==> config.mk <==
export PLATFORM = ihp-sg13g2
export DESIGN_NAME = multicycle_controller
export DESIGN_NICKNAME = d
export VERILOG_FILES = /design/src/rtl/ctrl_pkg.sv /design/src/rtl/ctrl_decode.sv /design/src/rtl/multicycle_controller.sv
export SDC_FILE = /design/constraint.sdc
export NUM_CORES = 1
export LEC_CHECK = 0
export BUFFER_PORTS_ARGS = -buffer_cell sg13g2_buf_4
export CAP_MARGIN = 25
export CORE_AREA = 18 18 81 84
export DETAILED_ROUTE_END_ITERATION = 6
export DIE_AREA = 0 0 99 102
export GPL_ROUTABILITY_DRIVEN = 0
export PLACE_DENSITY = 0.79
export SLEW_MARGIN = 20
export SYNTH_ARGS = -nofsm -noshare
export SYNTH_HDL_FRONTEND = slang
export SYNTH_SLANG_ARGS = --single-unit
==> constraint.sdc <==
create_clock -name clk -period 0.8 [get_ports clk]
set_input_delay 0.08 -clock clk [delete_from_list [all_inputs] [get_ports clk]]
set_output_delay 0.08 -clock clk [all_outputs]
set_load 0.005 [all_outputs]
==> src/rtl/ctrl_pkg.sv <==
// ctrl_pkg -- shared definitions for the multicycle controller.
//
// Holds the FSM state enumeration (plus plain 3-bit constants used by the
// FSM register), the RV32 major-opcode constants, the decoded opcode-class
// enumeration and the special encodings driven on pc_sel, wb_sel and
// alu_ctrl. Imported by ctrl_decode and multicycle_controller.

package ctrl_pkg;

  // FSM states; the numeric values are visible on the debug 'state' port.
  typedef enum logic [2:0] {
    S_FETCH  = 3'd0,
    S_DECODE = 3'd1,
    S_EXEC   = 3'd2,
    S_MEM    = 3'd3,
    S_WB     = 3'd4,
    S_TRAP   = 3'd5
  } state_e;

  // The FSM register is a plain vector compared against these constants.
  localparam logic [2:0] ST_FETCH  = S_FETCH;
  localparam logic [2:0] ST_DECODE = S_DECODE;
  localparam logic [2:0] ST_EXEC   = S_EXEC;
  localparam logic [2:0] ST_MEM    = S_MEM;
  localparam logic [2:0] ST_WB     = S_WB;
  localparam logic [2:0] ST_TRAP   = S_TRAP;

  // Major opcodes, ir[6:2].
  localparam logic [4:0] OPC_OP     = 5'b01100;
  localparam logic [4:0] OPC_OP_IMM = 5'b00100;
  localparam logic [4:0] OPC_LOAD   = 5'b00000;
  localparam logic [4:0] OPC_STORE  = 5'b01000;
  localparam logic [4:0] OPC_BRANCH = 5'b11000;
  localparam logic [4:0] OPC_JAL    = 5'b11011;
  localparam logic [4:0] OPC_JALR   = 5'b11001;
  localparam logic [4:0] OPC_LUI    = 5'b01101;
  localparam logic [4:0] OPC_AUIPC  = 5'b00101;

  // Opcode class captured in DECODE and used by the rest of the sequence.
  typedef enum logic [3:0] {
    CL_OP,
    CL_OP_IMM,
    CL_LOAD,
    CL_STORE,
    CL_BRANCH,
    CL_JAL,
    CL_JALR,
    CL_LUI,
    CL_AUIPC,
    CL_ILLEGAL
  } op_class_e;

  // PC source select.
  localparam logic [1:0] PC_PLUS4 = 2'b00;
  localparam logic [1:0] PC_IMM   = 2'b01;
  localparam logic [1:0] PC_ALU   = 2'b10;

  // Writeback source select.
  localparam logic [1:0] WB_ALU = 2'b00;
  localparam logic [1:0] WB_MEM = 2'b01;
  localparam logic [1:0] WB_PC4 = 2'b10;
  localparam logic [1:0] WB_IMM = 2'b11;

  // ALU operations that are not derived from funct3/funct7.
  localparam logic [4:0] ALU_ADD  = 5'b00000;
  localparam logic [4:0] ALU_LUI  = 5'b11000;
  localparam logic [4:0] ALU_JALR = 5'b11001;

  // Access size used for instruction fetch (and idle value of mem_size).
  localparam logic [1:0] SIZE_WORD = 2'b10;

  // True for the classes that need a data-memory access.
  function automatic logic is_mem_class(input op_class_e c);
    return (c == CL_LOAD) || (c == CL_STORE);
  endfunction

endpackage

==> src/rtl/ctrl_decode.sv <==
// ctrl_decode -- combinational instruction decoder.
//
// Maps the instruction register onto an opcode class, the ALU operation,
// the ALU operand-B select and a legality flag. Anything whose low two bits
// are not 11, or whose major opcode is not in the supported set, is illegal.
//
// Ports:
//   ir        in  32  instruction register contents
//   op_class  out     decoded opcode class (CL_ILLEGAL when not legal)
//   alu_ctrl  out  5  ALU operation
//   alu_imm   out  1  ALU operand-B is the immediate
//   legal     out  1  instruction is supported

module ctrl_decode
  import ctrl_pkg::*;
(
  input  logic [31:0] ir,
  output op_class_e   op_class,
  output logic [4:0]  alu_ctrl,
  output logic        alu_imm,
  output logic        legal
);

  logic [2:0] funct3;
  logic       unused_ir;

  assign funct3 = ir[14:12];

  // Only opcode, funct3 and funct7[5] steer the control path.
  assign unused_ir = ^{ir[31], ir[29:15], ir[11:7]};

  always_comb begin
    op_class = CL_ILLEGAL;
    alu_ctrl = ALU_ADD;
    alu_imm  = 1'b0;
    if (ir[1:0] == 2'b11) begin
      case (ir[6:2])
        OPC_OP: begin
          op_class = CL_OP;
          alu_ctrl = {1'b0, ir[30], funct3};
        end
        OPC_OP_IMM: begin
          // ir[30] is only an opcode modifier for shift-right immediates;
          // for every other funct3 it is part of the immediate.
          op_class = CL_OP_IMM;
          alu_ctrl = {1'b0, (funct3 == 3'b101) & ir[30], funct3};
          alu_imm  = 1'b1;
        end
        OPC_LOAD: begin
          op_class = CL_LOAD;
          alu_imm  = 1'b1;
        end
        OPC_STORE: begin
          op_class = CL_STORE;
          alu_imm  = 1'b1;
        end
        OPC_BRANCH: begin
          op_class = CL_BRANCH;
          alu_ctrl = {2'b10, funct3};
        end
        OPC_JAL: begin
          op_class = CL_JAL;
        end
        OPC_JALR: begin
          op_class = CL_JALR;
          alu_ctrl = ALU_JALR;
          alu_imm  = 1'b1;
        end
        OPC_LUI: begin
          op_class = CL_LUI;
          alu_ctrl = ALU_LUI;
          alu_imm  = 1'b1;
        end
        OPC_AUIPC: begin
          op_class = CL_AUIPC;
          alu_imm  = 1'b1;
        end
        default: ;
      endcase
    end
    legal = (op_class != CL_ILLEGAL);
  end

endmodule

==> src/rtl/multicycle_controller.sv <==
// multicycle_controller -- FETCH/DECODE/EXEC/MEM/WB control FSM for a
// multicycle RV32 datapath.
//
// Optional feature: define MULTICYCLE_CONTROLLER_TRAP_EN to add the memory
// wait timeout and the TRAP state (illegal instructions and timeouts then
// trap and set the sticky fault flag). Without it, illegal instructions act
// as NOPs, memory waits are unbounded and fault is tied low.
//
// Parameters:
//   MEM_TIMEOUT  wait cycles tolerated on mem_ready before a timeout (>= 1)
//   SIZE_W       width of mem_size (10 word, 01 half, 00 byte)
//
// Ports:
//   clk, rst_n         clock, asynchronous active-low reset
//   ir                 instruction register, valid from DECODE onward
//   br_taken           branch condition, used in EXEC
//   mem_ready          acknowledge for the outstanding mem_req
//   mem_req/we/size    memory request, write enable, access size
//   ld_ir, ld_pc       IR and PC load strobes
//   pc_sel             PC source (00 PC+4, 01 PC+imm, 10 ALU)
//   alu_ctrl, alu_imm  ALU operation and operand-B select
//   reg_we, wb_sel     register write strobe and writeback source
//   state, fault       debug state and sticky trap flag

module multicycle_controller
  import ctrl_pkg::*;
#(
  parameter int MEM_TIMEOUT = 15,
  parameter int SIZE_W      = 2
) (
  input  logic              clk,
  input  logic              rst_n,
  input  logic [31:0]       ir,
  input  logic              br_taken,
  input  logic              mem_ready,
  output logic              mem_req,
  output logic              mem_we,
  output logic [SIZE_W-1:0] mem_size,
  output logic              ld_ir,
  output logic              ld_pc,
  output logic [1:0]        pc_sel,
  output logic [4:0]        alu_ctrl,
  output logic              alu_imm,
  output logic              reg_we,
  output logic [1:0]        wb_sel,
  output logic [2:0]        state,
  output logic              fault
);

`ifdef MULTICYCLE_CONTROLLER_TRAP_EN
  localparam bit TRAP_ENABLED = 1'b1;
`else
  localparam bit TRAP_ENABLED = 1'b0;
`endif

  logic [2:0] state_q;
  logic [2:0] state_d;
  op_class_e  class_q;
  logic       legal_q;

  op_class_e  dec_class;
  logic [4:0] dec_alu_ctrl;
  logic       dec_alu_imm;
  logic       dec_legal;

  logic       in_access;
  logic       mem_wait;
  logic       timeout;

  ctrl_decode u_decode (
    .ir       (ir),
    .op_class (dec_class),
    .alu_ctrl (dec_alu_ctrl),
    .alu_imm  (dec_alu_imm),
    .legal    (dec_legal)
  );

  // FETCH and MEM are the only states that hold a memory request open.
  assign in_access = (state_q == ST_FETCH) || (state_q == ST_MEM);
  assign mem_wait  = in_access && !mem_ready;

`ifdef MULTICYCLE_CONTROLLER_TRAP_EN
  localparam int              CNT_W   = $clog2(MEM_TIMEOUT + 1);
  localparam logic [CNT_W-1:0] CNT_MAX = CNT_W'(MEM_TIMEOUT);

  logic [CNT_W-1:0] wait_cnt;
  logic             entering_access;
  logic             fault_q;

  assign entering_access = (state_d != state_q) &&
                           ((state_d == ST_FETCH) || (state_d == ST_MEM));

  // Wait counter: restarts with every new access and saturates at the
  // limit. A mem_ready in the cycle the limit is reached still completes
  // the access, so the timeout only fires when that cycle is also a wait.
  always_ff @(posedge clk or negedge rst_n) begin
    if (!rst_n) begin
      wait_cnt <= '0;
    end else if (entering_access) begin
      wait_cnt <= '0;
    end else if (mem_wait && (wait_cnt != CNT_MAX)) begin
      wait_cnt <= wait_cnt + 1'b1;
    end
  end

  assign timeout = mem_wait && (wait_cnt == CNT_MAX);

  // Sticky fault: once TRAP is entered only reset clears it.
  always_ff @(posedge clk or negedge rst_n) begin
    if (!rst_n) begin
      fault_q <= 1'b0;
    end else if (state_d == ST_TRAP) begin
      fault_q <= 1'b1;
    end
  end

  assign fault = fault_q;
`else
  logic unused_timeout;

  // Waits are unbounded in this build, so the limit has no effect.
  assign unused_timeout = ^MEM_TIMEOUT;
  assign timeout        = 1'b0;
  assign fault          = 1'b0;
`endif

  // State register plus the opcode class latched during DECODE; ir stays
  // valid afterwards, but the class is held so the sequencing does not
  // depend on the live instruction word.
  always_ff @(posedge clk or negedge rst_n) begin
    if (!rst_n) begin
      state_q <= ST_FETCH;
      class_q <= CL_ILLEGAL;
      legal_q <= 1'b0;
    end else begin
      state_q <= state_d;
      if (state_q == ST_DECODE) begin
        class_q <= dec_class;
        legal_q <= dec_legal;
      end
    end
  end

  // Next-state logic.
  always_comb begin
    state_d = state_q;
    case (state_q)
      ST_FETCH: begin
        if (mem_ready) begin
          state_d = ST_DECODE;
        end else if (timeout) begin
          state_d = ST_TRAP;
        end
      end
      ST_DECODE: begin
        state_d = (TRAP_ENABLED && !dec_legal) ? ST_TRAP : ST_EXEC;
      end
      ST_EXEC: begin
        // Illegal instructions only reach EXEC when they are treated as
        // NOPs; they retire here just like a branch.
        if (!legal_q || (class_q == CL_BRANCH)) begin
          state_d = ST_FETCH;
        end else if (is_mem_class(class_q)) begin
          state_d = ST_MEM;
        end else begin
          state_d = ST_WB;
        end
      end
      ST_MEM: begin
        if (mem_ready) begin
          state_d = (class_q == CL_LOAD) ? ST_WB : ST_FETCH;
        end else if (timeout) begin
          state_d = ST_TRAP;
        end
      end
      ST_WB:   state_d = ST_FETCH;
      ST_TRAP: state_d = ST_TRAP;
      default: state_d = ST_FETCH;
    endcase
  end

  // Output decode. Everything is forced to its idle value while rst_n is
  // low so that an access in flight is dropped the moment reset asserts,
  // not at the next clock edge.
  always_comb begin
    mem_req  = 1'b0;
    mem_we   = 1'b0;
    mem_size = SIZE_W'(SIZE_WORD);
    ld_ir    = 1'b0;
    ld_pc    = 1'b0;
    pc_sel   = PC_PLUS4;
    alu_ctrl = ALU_ADD;
    alu_imm  = 1'b0;
    reg_we   = 1'b0;
    wb_sel   = WB_ALU;
    if (rst_n) begin
      case (state_q)
        ST_FETCH: begin
          mem_req = 1'b1;
          ld_ir   = mem_ready;
        end
        ST_EXEC: begin
          alu_ctrl = dec_alu_ctrl;
          alu_imm  = dec_alu_imm;
          if (!legal_q) begin
            ld_pc = 1'b1;
          end else if (class_q == CL_BRANCH) begin
            ld_pc  = 1'b1;
            pc_sel = br_taken ? PC_IMM : PC_PLUS4;
          end
        end
        ST_MEM: begin
          mem_req  = 1'b1;
          mem_we   = (class_q == CL_STORE);
          mem_size = SIZE_W'(ir[13:12]);
          // A store has nothing to write back, so it retires on the ack.
          ld_pc    = mem_ready && (class_q == CL_STORE);
        end
        ST_WB: begin
          reg_we = 1'b1;
          ld_pc  = 1'b1;
          case (class_q)
            CL_LOAD: wb_sel = WB_MEM;
            CL_JAL: begin
              wb_sel = WB_PC4;
              pc_sel = PC_IMM;
            end
            CL_JALR: begin
              wb_sel = WB_PC4;
              pc_sel = PC_ALU;
            end
            CL_LUI:  wb_sel = WB_IMM;
            default: ;
          endcase
        end
        default: ;
      endcase
    end
  end

  assign state = state_q;

endmodule

==> results of run 1 <==
[worst paths after layout]
path	start	end	slack (ps)	depth (start not counted)
max reg2reg	state[2]	state[2]	-170	7
min in group asynchronous	rst_n	state[1]	270	2
min	mem_ready	state[1]	210	4
min reg2reg	legal_q	legal_q	360	1
max	state[0]	pc_sel[1]	-330	7
max in group asynchronous	rst_n	class_q[2]	490	2
[cells in the mapped netlist, types with 2 or more instances]
cell type,instances,area (µm²)
nor2b_2,2,25.4
nor4_1,5,54.4
nand4_1,3,32.7
buf_2,2,18.1
a21oi_1,8,72.6
a22oi_1,4,43.4
inv_1,7,38.1
nand2b_1,6,54.4
buf_8,2,47.2
xor2_1,3,43.5
o21ai_1,8,72.6
mux2_1,3,54.4
nand3_1,4,36.3
a221oi_1,2,29.0
nand3b_1,2,25.4
a21o_1,5,63.5
and2_1,6,54.4
nand2_1,10,72.6
nor2_1,9,65.3
or2_1,3,27.2
nor3_1,5,45.4
nor2b_1,5,45.4
dfrbpq_1,8,392
[power groups by stage]
| stage | clock [mW] | combinational, mW | sequential (mW) |
|---|---|---|---|
| floorplan | 0 | 0.464 | 0.778 |
| global placement | 0 | 0.829 | 0.770 |
| detailed placement | 0 | 0.846 | 0.779 |
| CTS | 0.185 | 0.914 | 0.768 |
| global route | 0.208 | 1.27 | 0.795 |
| finish | 0.181 | 1.16 | 0.780 |
[sequential cells by signal (all words and copies together) (netlist names)]
signal / flops
legal_q: 1
state: 3
class_q: 4
[cell type report]
| class | count | area (µm²) |
|---|---|---|
| fillers | 225 | 1410 |
| multi-input cells | 100 | 1120 |
| repair buffers | 89 | 1000 |
| flip-flops and latches | 8 | 397 |
| inverters | 7 | 38.1 |
| clock buffers | 4 | 34.5 |
| tie cells | 1 | 7.26 |
[critical path, cell delays in order, from the launching register on]
cell and delay, ps:
dfrbpq_2 200, nand2b_2 140, buf_8 100, nor2b_2 70, nand3_1 130, buf_1 110, nor2_2 70, buf_8 80
[through the flow]
stage	hold WS, ps	util, %	instances
finish	206	64.9	209
floorplan	177	-	121
global placement	347	56.9	194
CTS	199	60.1	201
global route	212	64.9	209
detailed placement	350	56.9	194
[metal layers]
layer,global-route usage [%],part of all wire (%),wire length (µm)
Metal2,17.6,51,2360
Metal5,0,0,0
Metal3,9.03,41,1890
Metal4,0,8.6,401
[cells by family after synthesis]
group | Yosys count | synth area share [%]
xor gates and xnor gates | 4 | 3.80
and+or+nand+nor | 66 | 40.9
AOI/OAI and AO/OA | 27 | 18.4
buffers and inverters | 12 | 7.25
other | 1 | 0.475
DFF | 8 | 25.7
muxes | 3 | 3.56
[timing repair]
action,4_1_cts,5_1_grt
setup endpoints to repair,25,25
pin swaps,8,8
resized for setup,12,25
setup buffers,4,10
==> metrics.txt, run 1 <==
hold buffer count at cts 0; Clock Tree Buf Depth 2; first-pass iteration count of the detailed router 4; library cells used by synthesis 32; tap cells 0; Seq/Total Area, Yosys 25.7%; Hold Fails Final Rpt 0; failing checks setup timing; area delta synth->final 70.4%; vias in the first global route 1,159; WL final 4650 µm; Buffers on Ports 34; TritonCTS clock tree built; Root Driver buf_2; share of power burned in registers 36.8%; final cell area excluding filler cells 2600 µm²; Vias/cell 5.80; CP Launch Type register; worst-margin pin slew 188 ps; power per cell area 815 nW/µm²; Warnings, synthesis 1; CP Max Fanout 3; post-DR wirelength/cell 22.2 µm; post-route clock period utilization 141%; antenna violations before repair 0; dpl hpwl 3610 µm; # rows 17; Max-slew headroom 92.5%; skew final 6.60 ps; CP arrival 1050 ps; synthesized instance count 121; switching portion of total power 31.7%; setup violators final 25; Worst-Skew Late Latency 160 ps; Top FF cell, synth dfrbpq_1; fmax 887 MHz; Iter 0 DRT Violations 94; status finished, violations left; Clock power frac 8.5%; total power 2.12 mW; Setup CP Type reg -> out; global route overflow 0; syn nets 157; Global Route Usage Sum 6.44%; setup ws final -328 ps; Initial Util 38.1%; Avg Inst Size Synth 12.6 µm²; pins over their fanout limit 0; layout cell share with drive strength beyond 1 37.8%; commonest non-fill, non-tap cells in the layout buf_1, buf_4, buf_2; IO Count 57; Num CTS Buffers 3; TritonCTS Sinks 8; internal power 1.45 mW; Core Area 4010 µm²; Final Max Slew Viols 0; first-pass GRT wire length 7380 µm; # DRC 0; Logic pwr share 54.7%; unrepaired setup endpoints after global routing true; die height 102 µm; setup_tns -5060 ps; Final #Nets 246; Antenna Violating Nets Remaining 0; die area 10,100 µm²; largest net degree at the start of global routing 9; CTS H-tree depth 1; fin crit period 1130 ps; commonest non-fill, non-tap cell in the layout buf_1; worst min-delay path class in -> reg; Vias 1,213; Reg clk slew, reported paths 60 ps; Cell Area, Placed 2280 µm²; Peak VDD IR 0.00581 V; Netlist Area Pre-Place 1530 µm²; Inserted Diodes 0; Worst Path Required 720 ps; Seq cells post-synth 8; pre-CTS WS -148 ps; Die W 99 µm; switching power total 0.672 mW; Worst setup EP type output port; max-cap violation count 0; Pleak 107 nW
No activity file was read; power rests on OpenSTA's default activity.
==> run 2, diff against run 1 <==
--- a/config.mk
+++ b/config.mk
@@ -11,7 +11,8 @@
 export DETAILED_ROUTE_END_ITERATION = 6
 export DIE_AREA = 0 0 99 102
 export GPL_ROUTABILITY_DRIVEN = 0
-export PLACE_DENSITY = 0.79
+export PLACE_DENSITY = 0.77
+export SKIP_LAST_GASP = 1
 export SLEW_MARGIN = 20
 export SYNTH_ARGS = -nofsm -noshare
 export SYNTH_HDL_FRONTEND = slang
==> constraint.sdc (replaced) <==
create_clock -name clk -period 1.33 [get_ports clk]
set_input_delay 0.133 -clock clk [delete_from_list [all_inputs] [get_ports clk]]
set_output_delay 0.133 -clock clk [all_outputs]
set_load 0.005 [all_outputs]
==> metrics.txt, run 2 (same netlist as run 1, synthesis figures left out) <==
commonest non-fill, non-tap cell in the layout buf_4; IO Count 57 (unchanged); Final #Nets 204 (-17%); CP Launch Type register; Initial Util 38.1% (unchanged); CP Max Fanout 4 (+1); Inserted Diodes 0 (unchanged); global route overflow 0 (unchanged); Worst Path Required 1200 ps (+480 ps); TritonCTS Sinks 8 (unchanged); Final Max Slew Viols 0 (unchanged); vias in the first global route 912 (-21%); Worst setup EP type output port; setup violators final 0 (-100%); Num CTS Buffers 3 (unchanged); wl on Metal2 1900 µm (-19%); final non-filler cell total 166 (-21%); Pleak 131 nW (+22%); Core Area 4010 µm² (unchanged); Peak VDD IR 0.00543 V (-6.5%); total power 1.02 mW (-52%); area delta synth->final 36.7%; Max-slew headroom 91.2% (-1.3 points); CP arrival 1130 ps (+80 ps); pins over their fanout limit 0 (unchanged); Clock Tree Buf Depth 2 (unchanged); Largest register FFs 4 (unchanged); worst-margin pin slew 221 ps (+32.9 ps); TritonCTS clock tree built; Antenna Violating Nets Remaining 0 (unchanged); die area 10,100 µm² (unchanged); power per cell area 490 nW/µm² (-40%); unrepaired setup endpoints after global routing false; Setup CP Type reg -> out; pre-CTS WS 190 ps (+338 ps); setup_tns 0 ps (+5060 ps); Metal4 WL 149 µm (-63%); Vias 976 (-20%); r2r worst-path depth 4 (-3); Worst-Skew Late Latency 150 ps (about the same); first-pass GRT wire length 5670 µm (-23%); Hold Fails Final Rpt 0 (unchanged); Buffers on Ports 34 (unchanged); max-cap violation count 0 (unchanged); Iter 0 DRT Violations 84 (-11%); crit path to pc_sel[0]; die height 102 µm (unchanged); layout cell share with drive strength beyond 1 26.5% (-11 points); CTS H-tree depth 1 (unchanged); Vias/cell 5.88 (+1.3%); commonest non-fill, non-tap cells in the layout buf_4, buf_1, nand2_1; worst r2r src class_q[1]; Most flops, register class_q; # rows 17 (unchanged); hold buffer count at cts 0 (unchanged); Fillers 249 (+11%); Metal3 Wirelength 1680 µm (-11%); r2r endpoint state[0]; placed insts 157 (-19%); post-DR wirelength/cell 22.5 µm (+1.1%); status completed; crit path launch state[2]; Global Route Usage Sum 4.97% (-1.5 points); worst min-delay path class in -> async; largest net degree at the start of global routing 9 (unchanged); Core Util, Final 52.1% (-13 points); Reg clk slew, reported paths 50 ps (about the same); antenna violations before repair 0 (unchanged); WL final 3730 µm (-20%); tap cells 0 (unchanged); fmax 791 MHz; Die W 99 µm (unchanged); first-pass iteration count of the detailed router 4 (unchanged); Root Driver buf_2; setup ws final 65.7 ps (+393 ps); skew final 1.95 ps (-4.65 ps); post-route clock period utilization 95.1%; fin crit period 1260 ps; FF-to-FF setup slack 420 ps (+590 ps); # DRC 0 (unchanged); dpl hpwl 3100 µm (-14%)
## run 2: changes by cell type in the layout (fill, tap and decap cells not counted), moves of 4 or more
cell / before / now
buf_8: 6 / 0
nor2_1: 5 / 9
buf_1: 38 / 13
buf_2: 17 / 3
nor2_2: 4 / 0
## run 2: worst max-delay path, cell delays in order, from the launching register on
cell and delay, ps:
dfrbpq_1 210, nor2b_1 190, nor2b_2 180, nand3_1 150
o21ai_1 130, buf_4 110
## run 2: worst min path at each step
stage,start,to,slack [ps]
floorplan,rst_n,class_q[0],230
global placement,rst_n,class_q[3],350
detailed placement,rst_n,class_q[0],350
CTS,rst_n,class_q[0],190
global route,rst_n,class_q[3],190
finish,rst_n,class_q[3],190
## run 2: what timing repair did
action,in CTS,in global routing
setup buffers,0,6
endpoints found under the setup margin,0,5
resized for setup,0,3
## run 2: metal layers
| metal | global-route usage [%] | vias to the layer above | part of all wire (%) |
|---|---|---|---|
| Metal1 | - | 521 | - |
| Metal3 | 7.95 | 35 | 45 |
| Metal5 | 0 | - | 0 |
| Metal2 | 12.4 | 420 | 51 |
| Metal4 | 0 | 0 | 4.0 |
## run 2: stage by stage
step	hold WS, ps	cell area [µm²]
finish	193	2090
global placement	347	2000
CTS	191	2030
global route	187	2090
floorplan	230	1530
detailed placement	347	2000
## run 2: final cells by class
cell class	instances	area (µm²)	share of cell area, %
multi-input cells	100	1030	49.5
flip-flops and latches	8	394	18.9
inverters	7	38.1	1.82
clock buffers	3	27.2	1.30
repair buffers	47	588	28.1
tie cells	1	7.26	0.348
## run 2: report_power, final
part           switching (mW)  total, mW  internal [mW]
Clock                  0.0489     0.0935         0.0445
Sequential             0.0687      0.493          0.424
Combinational           0.202      0.437          0.235
==> run 3, diff against run 2 <==
--- a/config.mk
+++ b/config.mk
@@ -12,6 +12,7 @@
 export DIE_AREA = 0 0 99 102
 export GPL_ROUTABILITY_DRIVEN = 0
 export PLACE_DENSITY = 0.77
+export RECOVER_POWER = 100
 export SKIP_LAST_GASP = 1
 export SLEW_MARGIN = 20
 export SYNTH_ARGS = -nofsm -noshare
==> metrics.txt, run 3 (same netlist as run 1, synthesis figures left out) <==
Reg clk slew, reported paths 50 ps (about the same); power per cell area 489 nW/µm² (-0.18%); Vias 976 (unchanged); status completed; max-cap violation count 0 (unchanged); # DRC 0 (unchanged); fmax 793 MHz (+0.31%); first-pass GRT wire length 5670 µm (unchanged); vias in the first global route 912 (unchanged); hold buffer count at cts 0 (unchanged); setup_tns 0 ps (unchanged); switching portion of total power 31.4% (+0.090 points); CP Launch Type register; tap cells 0 (unchanged); Core Area 4010 µm² (unchanged); global route overflow 0 (unchanged); internal power 0.700 mW (-0.49%); # rows 17 (unchanged); post-route clock period utilization 94.8% (-0.30 points); Metal4 WL 126 µm (-15%); Iter 0 DRT Violations 92 (+9.5%); Final #Nets 204 (unchanged); Global Route Usage Sum 4.97% (unchanged); CP arrival 1130 ps (about the same); Final Max Slew Viols 0 (unchanged); crit path launch state[2]; pins over their fanout limit 0 (unchanged); Setup CP Type reg -> out; setup violators final 0 (unchanged); TritonCTS clock tree built; die area 10,100 µm² (unchanged); layout cell share with drive strength beyond 1 24.7% (-1.8 points); CP Max Fanout 4 (unchanged); Cell Area, Placed 2000 µm² (unchanged); Hold Fails Final Rpt 0 (unchanged); Most flops, register class_q; Vias/cell 5.88 (unchanged); Peak VDD IR 0.00538 V (-0.89%); wl on Metal2 1920 µm (+1.1%); Buffers on Ports 34 (unchanged); WL final 3730 µm (about the same); Root Driver buf_2; post-DR wirelength/cell 22.5 µm (about the same); fin crit period 1260 ps (-3.94 ps); TritonCTS Sinks 8 (unchanged); Clock power frac 9.2% (about the same); CTS H-tree depth 1 (unchanged); dpl hpwl 3100 µm (unchanged); Worst setup EP type output port; share of power burned in registers 48.5% (+0.4 points); worst r2r src class_q[1]; r2r worst-path depth 4 (unchanged); Metal3 Wirelength 1680 µm (+0.12%); Worst Path Required 1200 ps (about the same); Initial Util 38.1% (unchanged); final cell area excluding filler cells 2080 µm² (-0.17%); Antenna Violating Nets Remaining 0 (unchanged); first-pass iteration count of the detailed router 4 (unchanged); Max-slew headroom 87.7% (-3.5 points); Worst-Skew Late Latency 150 ps (about the same); Inserted Diodes 0 (unchanged); Die W 99 µm (unchanged); antenna violations before repair 0 (unchanged); Num CTS Buffers 3 (unchanged); commonest non-fill, non-tap cell in the layout buf_4; skew final 2.20 ps (+0.255 ps); largest net degree at the start of global routing 9 (unchanged); IO Count 57 (unchanged); worst min-delay path class in -> async; Largest register FFs 4 (unchanged); die height 102 µm (unchanged); area delta synth->final 36.5%; Logic pwr share 42.4% (-0.3 points); Clock Tree Buf Depth 2 (unchanged); unrepaired setup endpoints after global routing false; worst-margin pin slew 308 ps (+86.6 ps); commonest non-fill, non-tap cells in the layout buf_4, buf_1, nand2_1; Pleak 131 nW (-0.33%); switching power total 0.320 mW (about the same)
run 3: per-layer routing:
metal	vias up	share of wire [%]	GRT usage, %
Metal5	-	0	0
Metal2	424	51	12.4
Metal1	521	-	-
Metal3	31	45	7.95
Metal4	0	3.4	0
run 3: through the flow:
stage          instances  worst slack [ps]  total power, mW  hold slack (ps)  util [%]
2_1_floorplan        121               367            0.738              230         -
3_3_place_gp         157               211            0.877              347      49.9
3_5_place_dp         157               190            0.892              347      49.9
4_1_cts              160              9.14            0.985              191      50.5
5_1_grt              166             0.349             1.08              187      52.0
6_report             166              69.7             1.02              193      52.0
run 3: worst paths after layout:
check                      slack, ps         end
setup / recovery                  70   pc_sel[0]
hold / removal                   190  class_q[3]
setup reg to reg                 420    state[0]
hold reg to reg                  340    state[2]
max in group asynchronous        980    state[1]
min in group clk                 220  class_q[1]
run 3: repair_timing:
action	CTS	global route
setup buffers	0	6
endpoints found under the setup margin	0	5
resized for setup	0	3
run 3: critical path: stages, from the launching register on:
cell and delay, ps:
dfrbpq_1 220, nor2b_1 190, nor2b_2 190, nand3_1 150
o21ai_1 130, buf_4 110
run 3: final cells by class:
| type | count | area, µm² |
|---|---|---|
| tie cells | 1 | 7.26 |
| inverters | 7 | 38.1 |
| multi-input cells | 100 | 1030 |
| clock buffers | 3 | 27.2 |
| fillers | 250 | 1930 |
| repair buffers | 47 | 588 |
| flip-flops and latches | 8 | 394 |
run 3: power by group through the flow:
stage | clock network [mW] | logic, mW | registers (mW)
after floorplan | 0 | 0.274 | 0.464
after global placement | 0 | 0.386 | 0.491
after detailed placement | 0 | 0.398 | 0.494
after CTS | 0.0960 | 0.400 | 0.489
after global routing | 0.107 | 0.472 | 0.503
final | 0.0934 | 0.432 | 0.494
